<file path="config.mk">
export PLATFORM = ihp-sg13g2
export DESIGN_NAME = commit_pc_buffer
export DESIGN_NICKNAME = d
export VERILOG_FILES = /design/src/rtl/commit_pc_buffer.sv
export SDC_FILE = /design/constraint.sdc
export NUM_CORES = 1
export LEC_CHECK = 0
export BUFFER_PORTS_ARGS = -buffer_cell sg13g2_buf_2
export CAP_MARGIN = 20
export CORE_MARGIN = 35
export CORE_UTILIZATION = 40
export CTS_BUF_LIST = sg13g2_buf_4 sg13g2_buf_8 sg13g2_buf_16
export CTS_CLUSTER_DIAMETER = 200
export DETAILED_ROUTE_END_ITERATION = 10
export GPL_ROUTABILITY_DRIVEN = 1
export PLACE_DENSITY = 0.63
export SLEW_MARGIN = 20
export SYNTH_ARGS = -nofsm -noshare
export SYNTH_HDL_FRONTEND = slang
export SYNTH_SLANG_ARGS = --single-unit
</file>
<file path="constraint.sdc">
create_clock -name clk -period 1.4 [get_ports clk]
set_clock_uncertainty 0.15 [all_clocks]
set_input_delay 0.07 -clock clk [delete_from_list [all_inputs] [get_ports clk]]
set_output_delay 0.07 -clock clk [all_outputs]
set_load 0.02 [all_outputs]
</file>
<file path="src/rtl/commit_pc_buffer.sv">
// Dual-lane retire PC buffer that reorders nothing: it compacts up to two PCs per cycle into a circular store and drains up to two per cycle.
// Latency: one cycle from acceptance to out_pc*, with no bypass. Backpressure: in_ready drops when fewer than two slots are free, and out_ready gates dequeue.
// Optional: define COMMIT_PC_STALL_CNT_EN to add the stall_cycles counter output.
module commit_pc_buffer #(
    parameter int DATA_WIDTH = 32,
    parameter int DEPTH      = 8
) (
    input  logic                   clk,
    input  logic                   rst,
    input  logic                   in_valid1,
    input  logic [DATA_WIDTH-1:0]  in_pc1,
    input  logic                   in_valid2,
    input  logic [DATA_WIDTH-1:0]  in_pc2,
    output logic                   in_ready,
    input  logic                   out_ready,
    output logic                   out_wen1,
    output logic [DATA_WIDTH-1:0]  out_pc1,
    output logic                   out_wen2,
    output logic [DATA_WIDTH-1:0]  out_pc2,
    output logic [$clog2(DEPTH):0] count
`ifdef COMMIT_PC_STALL_CNT_EN
    ,
    output logic [31:0]            stall_cycles
`endif
);
    localparam int PW = $clog2(DEPTH);
    localparam int CW = PW + 1;
    localparam logic [CW-1:0] FILL_MAX = CW'(DEPTH - 2);

    logic [DATA_WIDTH-1:0] mem [DEPTH];
    logic [PW-1:0]         rd_ptr;
    logic [PW-1:0]         wr_ptr;
    logic [CW-1:0]         cnt;
    logic                  accept;
    logic [1:0]            n_enq;
    logic [1:0]            n_deq;

    // Readiness looks only at the registered occupancy so a dequeue in the same cycle never opens the gate.
    assign accept   = rst && (cnt <= FILL_MAX);
    assign in_ready = accept;
    assign out_wen1 = rst && out_ready && (cnt != '0);
    assign out_wen2 = rst && out_ready && (cnt > CW'(1));
    assign out_pc1  = out_wen1 ? mem[rd_ptr] : '0;
    assign out_pc2  = out_wen2 ? mem[rd_ptr + PW'(1)] : '0;
    assign count    = rst ? cnt : '0;
    assign n_enq    = accept ? ({1'b0, in_valid1} + {1'b0, in_valid2}) : 2'd0;
    assign n_deq    = {1'b0, out_wen1} + {1'b0, out_wen2};

    always_ff @(posedge clk) begin
        if (!rst) begin
            rd_ptr <= '0;
            wr_ptr <= '0;
            cnt    <= '0;
        end else begin
            rd_ptr <= rd_ptr + PW'(n_deq);
            wr_ptr <= wr_ptr + PW'(n_enq);
            cnt    <= cnt + CW'(n_enq) - CW'(n_deq);
        end
    end

    // Storage is never cleared; occupancy alone decides which slots are visible.
    always_ff @(posedge clk) begin
        if (accept) begin
            if (in_valid1) mem[wr_ptr] <= in_pc1;
            if (in_valid2) mem[in_valid1 ? wr_ptr + PW'(1) : wr_ptr] <= in_pc2;
        end
    end

`ifdef COMMIT_PC_STALL_CNT_EN
    always_ff @(posedge clk) begin
        if (!rst) begin
            stall_cycles <= '0;
        end else if (!accept && (in_valid1 || in_valid2)) begin
            stall_cycles <= stall_cycles + 32'd1;
        end
    end
`endif

endmodule
</file>
==> impl_metrics.ini, run 1 <==
[grt]
grt_max_degree = 9
track_usage_pct = 7.897
antenna_found_initial = 0
grt_overflow = 0
grt_pass1_vias = 14370
grt_pass1_wl_um = 111800

[drt]
vias = 13510
viasPerCell = 5.973
totalWireLength_um = 75860
final_antenna_net_count = 0
drtIter0Drc = 622
wl_per_cell_um = 33.55
drc_errors = 0
dr.pass1.iters = 5

[sta]
fmax_mhz = 633.1
setup_tns_ns = -15.51
setup_viol = 268
period_needed_ns = 1.579
hold_viol = 0
drv_fanout = 0
rsz0062_at_grt = yes
relSlewSlack_pct = 86.86
fin_hold_ws_ns = 0.03879
finalCritPeriodShare_pct = 112.8
slew_viol_final = 0
tightest_slew_ns = 0.3294
fin_ws_ns = -0.1794

[worst_setup_path]
crit_path_end = out_pc2[10]
startpoint = rd_ptr[1]
endpoint_kind = primary output
arrival_ns = 1.36
r2r-end = mem[6][12]
cp.required_ns = 1.18
path_max_fanout = 8
criticalPathCategory = flop to primary output
reg2reg_from = wr_ptr[1]
start_kind = flop
r2r_cells = 8
reg2reg_slack_ns = -0.10

[run_status]
outcome = complete, but fails checks
violations = setup timing

[clock_tree]
numClockSinks = 266
root_buffer = buf_16
cts_tree = built
clkLatencyLatePin_ns = 0.27
cts_max_level = 3
cts_made_buffers = 43
cts_buffer_depth = 3
clkTransAtPathRegs_ns = 0.03

[place]
dp_hpwl_um = 57100
io_buffers = 139
place.gp.congestion = 0.5028
place_ws_ns = -0.2824
dpl_cell_area_sq_um = 36060

[finish]
multi_input_area_sq_um = 16030
fillerInstances = 3962
stdcell_area_sq_um = 42820
post-route-util_pct = 55.54
finalNetCount = 2325
syn_to_final_growth_pct = 36.89
layout-drive-gt1-share_pct = 24.59
n_antenna_cell = 0
seq_area_sq_um = 13040

[pwr]
power_density_nw_per_um2 = 674.8
ir_drop_v = 0.01582
p_leak_nw = 2568

[worst_hold_path]
hp-start = out_ready
worstHoldPathType = input pin to flop

[synthesis]
synth_cells = 1638
post_synth_num_cell_types = 37
synth-seq-cells = 266
synth_flop_cell = dfrbpq_1
seq_area_frac_synth_pct = 41.66
syn_area_per_cell_sq_um = 19.10
syn-cell-area_sq_um = 31280
synth_xor_area_share_pct = 0.4641
yosysWarnings = 1
synth-simple-area-share_pct = 11.79
synth_comb_area_leader = multiplexers
synth_mux_area_share_pct = 29.44
synth_compound_area_share_pct = 7.930

[floorplan]
start_util_pct = 40.58
num_rows = 73
io_pins = 140
core_area_sq_um = 77090
die_w_um = 349.6
die-area_sq_um = 122200
nWellTaps = 0
die_y_um = 349.6

[run]
maxCapViolCount = 0
## metal layers
metal / track usage [%] / wire length (um) / part of all wire [%]
Metal5: 0 / 4 / 0.0053
Metal4: 0.08226 / 1443 / 1.9
Metal2: 20.09 / 42360 / 56
Metal3: 12.18 / 32050 / 42
## synth_stat cells, types with 4 or more instances
library cell | n | area, sq um
mux2_1 | 373 | 6768
dfrbpq_1 | 266 | 13030
a21oi_1 | 139 | 1261
and2_1 | 135 | 1225
buf_1 | 122 | 885.4
nand2_1 | 99 | 718.5
nor2_1 | 88 | 638.7
nand2b_1 | 70 | 635.0
o21ai_1 | 70 | 635.0
mux4_1 | 64 | 2439
a22oi_1 | 49 | 531.6
buf_2 | 35 | 317.5
buf_8 | 28 | 660.4
buf_4 | 23 | 333.8
buf_16 | 10 | 453.6
inv_1 | 10 | 54.43
nand2_2 | 8 | 87.09
nor2b_1 | 6 | 54.43
nor3_1 | 6 | 54.43
xnor2_1 | 6 | 87.09
xor2_1 | 4 | 58.06
## area by class of cell
class	instances	share of cell area, %
sequential	266	30.45
clock buffer	50	5.297
inverter	12	0.1949
tie	266	4.509
timing repair buffer	526	22.12
multi-input combinational	1141	37.43
## cell usage in the layout, fill, tap and decap left out, drive strengths merged, types with 3 or more instances in the layout
cell type,n
inv,12
a21oi,139
tiehi,266
mux4,64
o21ai,70
nand2,107
xor2,4
nand3,3
nor2,88
nor4,5
dlygate4sd3,68
nand2b,71
dfrbpq,266
nor2b,6
xnor2,6
nor3,9
mux2,373
a21o,3
buf,508
and2,135
a22oi,49
## state kept, by name (all words and copies together) (netlist names)
signal  cells
mem       256
cnt         4
rd_ptr      3
wr_ptr      3
## stage by stage
| step | total power, mW | instances |
|---|---|---|
| 2_1_floorplan | 17.63 | 1903 |
| 5_1_grt | 29.91 | 2261 |
| 6_report | 28.89 | 2261 |
| 3_5_place_dp | 19.66 | 2107 |
| 3_3_place_gp | 19.44 | 2107 |
| 4_1_cts | 28.43 | 2247 |
## where the power goes
part / internal [mW] / switching (mW)
clock network: 5.19 / 2.54
logic: 4.51 / 2.97
registers: 12.8 / 0.887
total: 22.5 / 6.40
## cells by family after synthesis
group | Yosys count
muxes | 437
and+or+nand+nor | 432
DFF | 266
AOI/OAI and AO/OA | 262
buffers and inverters | 230
xor gates and xnor gates | 10
other | 1
## repair_timing
item                                    in CTS  in global routing
hold endpoints to repair                   205                  0
setup buffers                               22                 15
endpoints found under the setup margin     323                326
resized for setup                          258                111
hold buffers                                68                  0
pin swaps                                   27                 21
gates cloned                                 0                  0
## worst max-delay path: stages (launching register included)
cell,delay [ns]
dfrbpq_2,0.20
buf_16,0.10
buf_16,0.09
buf_16,0.08
buf_16,0.07
buf_8,0.07
nand2b_1,0.04
o21ai_1,0.06
mux4_1,0.21
nor2_2,0.07
buf_8,0.09
## worst min-delay path by stage
stage                            to  slack [ns]  cells after the start
final                     rd_ptr[1]        0.04                      5
after global routing      rd_ptr[1]        0.02                      5
after CTS                 rd_ptr[1]       0.006                      5
after detailed placement  mem[7][0]        0.13                      2
after global placement    mem[7][0]        0.12                      2
after floorplan           wr_ptr[2]        0.09                      3
No activity file was read; power rests on OpenSTA's default activity.
==> run 2, diff against run 1 <==
--- a/config.mk
+++ b/config.mk
@@ -18,3 +18,4 @@
 export SYNTH_ARGS = -nofsm -noshare
 export SYNTH_HDL_FRONTEND = slang
 export SYNTH_SLANG_ARGS = --single-unit
+export TNS_END_PERCENT = 1
==> impl_metrics.ini, run 2 (synthesis gave the netlist of run 1 again) <==
[place]
io_buffers = 139
dpl_cell_area_sq_um = 36060
dp_hpwl_um = 57100
place_ws_ns = -0.2824
place.gp.congestion = 0.5028
placed_cells = 2107

[sta]
setup_viol = 279
slew_viol_final = 0
finalCritPeriodShare_pct = 111.6
rsz0062_at_grt = yes
setup_tns_ns = -15.55
fin_hold_ws_ns = 0.03127
tightest_slew_ns = 0.3242
relSlewSlack_pct = 87.07
fmax_mhz = 640.0
fin_ws_ns = -0.1625
hold_viol = 0
drv_fanout = 0
period_needed_ns = 1.563

[drt]
totalWireLength_um = 74770
viasPerCell = 5.939
dr.pass1.iters = 4
wl_per_cell_um = 33.59
drtIter0Drc = 562
drc_errors = 0
final_antenna_net_count = 0
vias = 13220

[clock_tree]
root_buffer = buf_16
clkLatencyLatePin_ns = 0.27
cts_made_buffers = 43
cts_max_level = 3
cts_tree = built
cts_buffer_depth = 3
clkTransAtPathRegs_ns = 0.03
numClockSinks = 266

[grt]
grt_pass1_vias = 14210
antenna_found_initial = 0
grt_max_degree = 9
grt_overflow = 0
track_usage_pct = 7.820
grt_pass1_wl_um = 110500

[pwr]
power_mw = 28.33
p_leak_nw = 2618
ir_drop_v = 0.01101
power_density_nw_per_um2 = 688.1

[finish]
largest_register_ffs = 256
syn_to_final_growth_pct = 31.60
reg.largest.list = mem: 256 flops, cnt: 4 flops
finalNonFillerCells = 2226
n_antenna_cell = 0
regMostFlops = mem
finalNetCount = 2290
post-route-util_pct = 53.40
layout-drive-gt1-share_pct = 23.14
final_common_cell = mux2_1
final_cell_mix = mux2_1 (372), tiehi (266), dfrbpq_1 (264)
stdcell_area_sq_um = 41160

[floorplan]
start_util_pct = 40.58
core_area_sq_um = 77090
num_rows = 73
die_y_um = 349.6
die_w_um = 349.6
die-area_sq_um = 122200
io_pins = 140
nWellTaps = 0

[worst_setup_path]
cp.required_ns = 1.18
cpMostUsedCell = buf_8
cp_slowest_cell = mux4_1
path_max_fanout = 8
arrival_ns = 1.34
endpoint_kind = primary output
cp_cell_sequence = buf_16 -> buf_16 -> buf_8 -> buf_8 -> nand2b_1 -> o21ai_1 -> mux4_1 -> nor2_2 -> buf_8
start_kind = flop
criticalPathCategory = flop to primary output
cpPeakStageDelay_ns = 0.23

[run_status]
violations = setup timing
outcome = complete, but fails checks

[run]
maxCapViolCount = 0

[worst_hold_path]
worstHoldPathType = input pin to flop
-- run 2: changes by cell type in the layout (fill, tap and decap cells not counted), sizes merged --
cell / change
buf: -34
dlygate4sd3: -1
-- run 2: layout make-up --
class | count | area [sq um]
clock buffer | 50 | 2268
timing repair buffer | 491 | 7953
inverter | 12 | 70.76
tie | 266 | 1931
sequential | 266 | 13030
multi-input combinational | 1141 | 15910
fill | 4094 | 35930
-- run 2: power by group --
group / switching, mW / internal [mW]
logic: 2.85 / 4.09
clock network: 2.54 / 5.19
registers: 0.868 / 12.8
-- run 2: path summary, 6_finish.rpt --
check	cells past startpoint	from	end	slack (ns)
hold / removal	5	out_ready	rd_ptr[1]	0.03
setup reg to reg	8	cnt[3]	mem[4][7]	-0.12
hold reg to reg	2	mem[7][0]	mem[7][0]	0.13
setup / recovery	9	rd_ptr[1]	out_pc2[25]	-0.16
-- run 2: repair_timing --
| action | CTS | global route |
|---|---|---|
| setup endpoints to repair | 323 | 324 |
| endpoints found under the hold margin | 205 | 0 |
| setup buffers | 2 | 0 |
| pin swaps | 15 | 8 |
| resized for setup | 181 | 66 |
| hold buffers | 67 | 0 |
-- run 2: layer usage --
layer,up-vias,GRT usage [%],wire length [um]
Metal5,-,0,12
Metal4,2,0.1405,1596
Metal3,223,12.15,31580
Metal2,6099,19.73,41580
Metal1,6896,-,-
-- run 2: worst max-delay path: cells and delay by family (launching register included) --
family	cells	cell delay, ns
mux	1	0.23
compound gates	1	0.06
buf+inv	5	0.44
flops	1	0.20
simple gates	2	0.14
==> run 3, diff against run 2 <==
--- a/config.mk
+++ b/config.mk
@@ -7,13 +7,15 @@
 export LEC_CHECK = 0
 export BUFFER_PORTS_ARGS = -buffer_cell sg13g2_buf_2
 export CAP_MARGIN = 20
+export CELL_PAD_IN_SITES_DETAIL_PLACEMENT = 1
+export CELL_PAD_IN_SITES_GLOBAL_PLACEMENT = 2
 export CORE_MARGIN = 35
-export CORE_UTILIZATION = 40
+export CORE_UTILIZATION = 39
 export CTS_BUF_LIST = sg13g2_buf_4 sg13g2_buf_8 sg13g2_buf_16
 export CTS_CLUSTER_DIAMETER = 200
 export DETAILED_ROUTE_END_ITERATION = 10
 export GPL_ROUTABILITY_DRIVEN = 1
-export PLACE_DENSITY = 0.63
+export PLACE_DENSITY = 0.81
 export SLEW_MARGIN = 20
 export SYNTH_ARGS = -nofsm -noshare
 export SYNTH_HDL_FRONTEND = slang
==> impl_metrics.ini, run 3 (synthesis gave the netlist of run 1 again) <==
[run_status]
outcome = complete, but fails checks
violations = setup timing

[grt]
grt_pass1_wl_um = 118400
grt_overflow = 0
track_usage_pct = 8.158
grt_pass1_vias = 14930
grt_max_degree = 9
antenna_found_initial = 0

[clock_tree]
numClockSinks = 266
cts_buffer_depth = 3
cts_max_level = 3
clkTransAtPathRegs_ns = 0.03
root_buffer = buf_16
cts_tree = built
cts_made_buffers = 43
clkLatencyLatePin_ns = 0.28

[worst_hold_path]
worstHoldPathType = input pin to flop
whs_path_depth = 4
hp-start = rst
hold_end = cnt[2]

[worst_setup_path]
cp_top_family = buffers and inverters
cp_cell_sequence = buf_8 -> buf_16 -> buf_16 -> buf_16 -> and2_1 -> a21oi_2 -> mux4_1 -> nor2_2 -> buf_8
cpMostUsedCell = buf_16
cp_slowest_cell = mux4_1
path_buf_inv = 5
r2r-end = mem[6][14]
path_max_fanout = 8
arrival_ns = 1.44
start_kind = flop
r2r_cells = 7
cp.required_ns = 1.18
cpPeakStageDelay_ns = 0.26
criticalPathCategory = flop to primary output
startpoint = rd_ptr[1]
reg2reg_from = wr_ptr[0]
endpoint_kind = primary output
reg2reg_slack_ns = -0.12

[sta]
period_needed_ns = 1.657
drv_fanout = 0
rsz0062_at_grt = yes
relSlewSlack_pct = 90.96
hold_viol = 0
fin_ws_ns = -0.2574
setup_viol = 258
fin_hold_ws_ns = 0.1109
finalCritPeriodShare_pct = 118.4
slew_viol_final = 0
tightest_slew_ns = 0.2267
fmax_mhz = 603.3

[floorplan]
die-area_sq_um = 124800
core_area_sq_um = 79080
die_y_um = 353.2
num_rows = 74
start_util_pct = 39.55
die_w_um = 353.2
io_pins = 140
nWellTaps = 0

[place]
dpl_cell_area_sq_um = 36120
dp_hpwl_um = 61440
place.gp.congestion = 0.5219
io_buffers = 139

[finish]
stdcell_area_sq_um = 41230
layout-drive-gt1-share_pct = 23.70
regMostFlops = mem
largest_register_ffs = 256
post-route-util_pct = 52.14
n_antenna_cell = 0
reg.largest.list = mem: 256 flops, cnt: 4 flops
finalNetCount = 2296
final_common_cell = mux2_1
seq_area_sq_um = 13040
fillerInstances = 4910
multi_input_area_sq_um = 15940
final_cell_mix = mux2_1 (366), tiehi (266), dfrbpq_1 (260)
syn_to_final_growth_pct = 31.82

[run]
maxCapViolCount = 0

[pwr]
ir_drop_v = 0.01240
power_density_nw_per_um2 = 692.7
power_mw = 28.56
p_leak_nw = 2542

[drt]
route.metal4.wl_um = 650
wl_metal3_um = 38780
wl_per_cell_um = 35.87
viasPerCell = 5.950
dr.pass1.iters = 5
drc_errors = 0
final_antenna_net_count = 0
drt-metal2-wl_um = 40620
vias = 13280
totalWireLength_um = 80050
drtIter0Drc = 496
## run 3: routing by layer
layer   track usage (%)  up-vias  share of wire [%]
Metal5                0        -                  0
Metal4         0.003325        0               0.81
Metal2            18.40     6240                 51
Metal3            14.54      134                 48
Metal1                -     6907                  -
## run 3: stage by stage
step	std cells	TNS, ns	worst slack, ns
after global placement	2106	-13.95	-0.1251
after floorplan	1903	0	0.01337
after global routing	2232	-44.96	-0.3754
final	2232	-18.22	-0.2574
after detailed placement	2107	-23.53	-0.1567
after CTS	2231	-22.74	-0.2955
## run 3: final cells by class
| class | instances | share of cell area (%) |
|---|---|---|
| tie | 266 | 4.682 |
| inverter | 12 | 0.1716 |
| clock buffer | 50 | 5.501 |
| timing repair buffer | 497 | 19.35 |
| multi-input combinational | 1141 | 38.66 |
| sequential | 266 | 31.63 |
## run 3: how the worst max path moves through the flow
stage | endpoint | slack [ns] | cells after the start
after floorplan | mem[5][27] | 0.01 | 9
after global placement | mem[6][14] | -0.13 | 8
after detailed placement | out_pc1[1] | -0.16 | 9
after CTS | out_pc1[1] | -0.30 | 9
after global routing | out_pc1[0] | -0.38 | 9
final | out_pc1[0] | -0.26 | 9
## run 3: power by group
part | internal [mW] | switching (mW)
clock | 5.19 | 2.55
combinational | 4.14 | 2.99
sequential | 12.8 | 0.889
## run 3: worst reg2reg max path, stage delays in order (launching register included)
cell	delay, ns
dfrbpq_2	0.23
and2_2	0.14
a22oi_1	0.12
nor3_2	0.18
buf_8	0.16
buf_1	0.12
mux2_1	0.18
mux2_1	0.12
## run 3: what timing repair did
action,CTS,global route
setup buffers,8,1
pin swaps,14,17
hold buffers,66,0
resized for setup,147,98
setup endpoints to repair,323,322
endpoints found under the hold margin,195,0
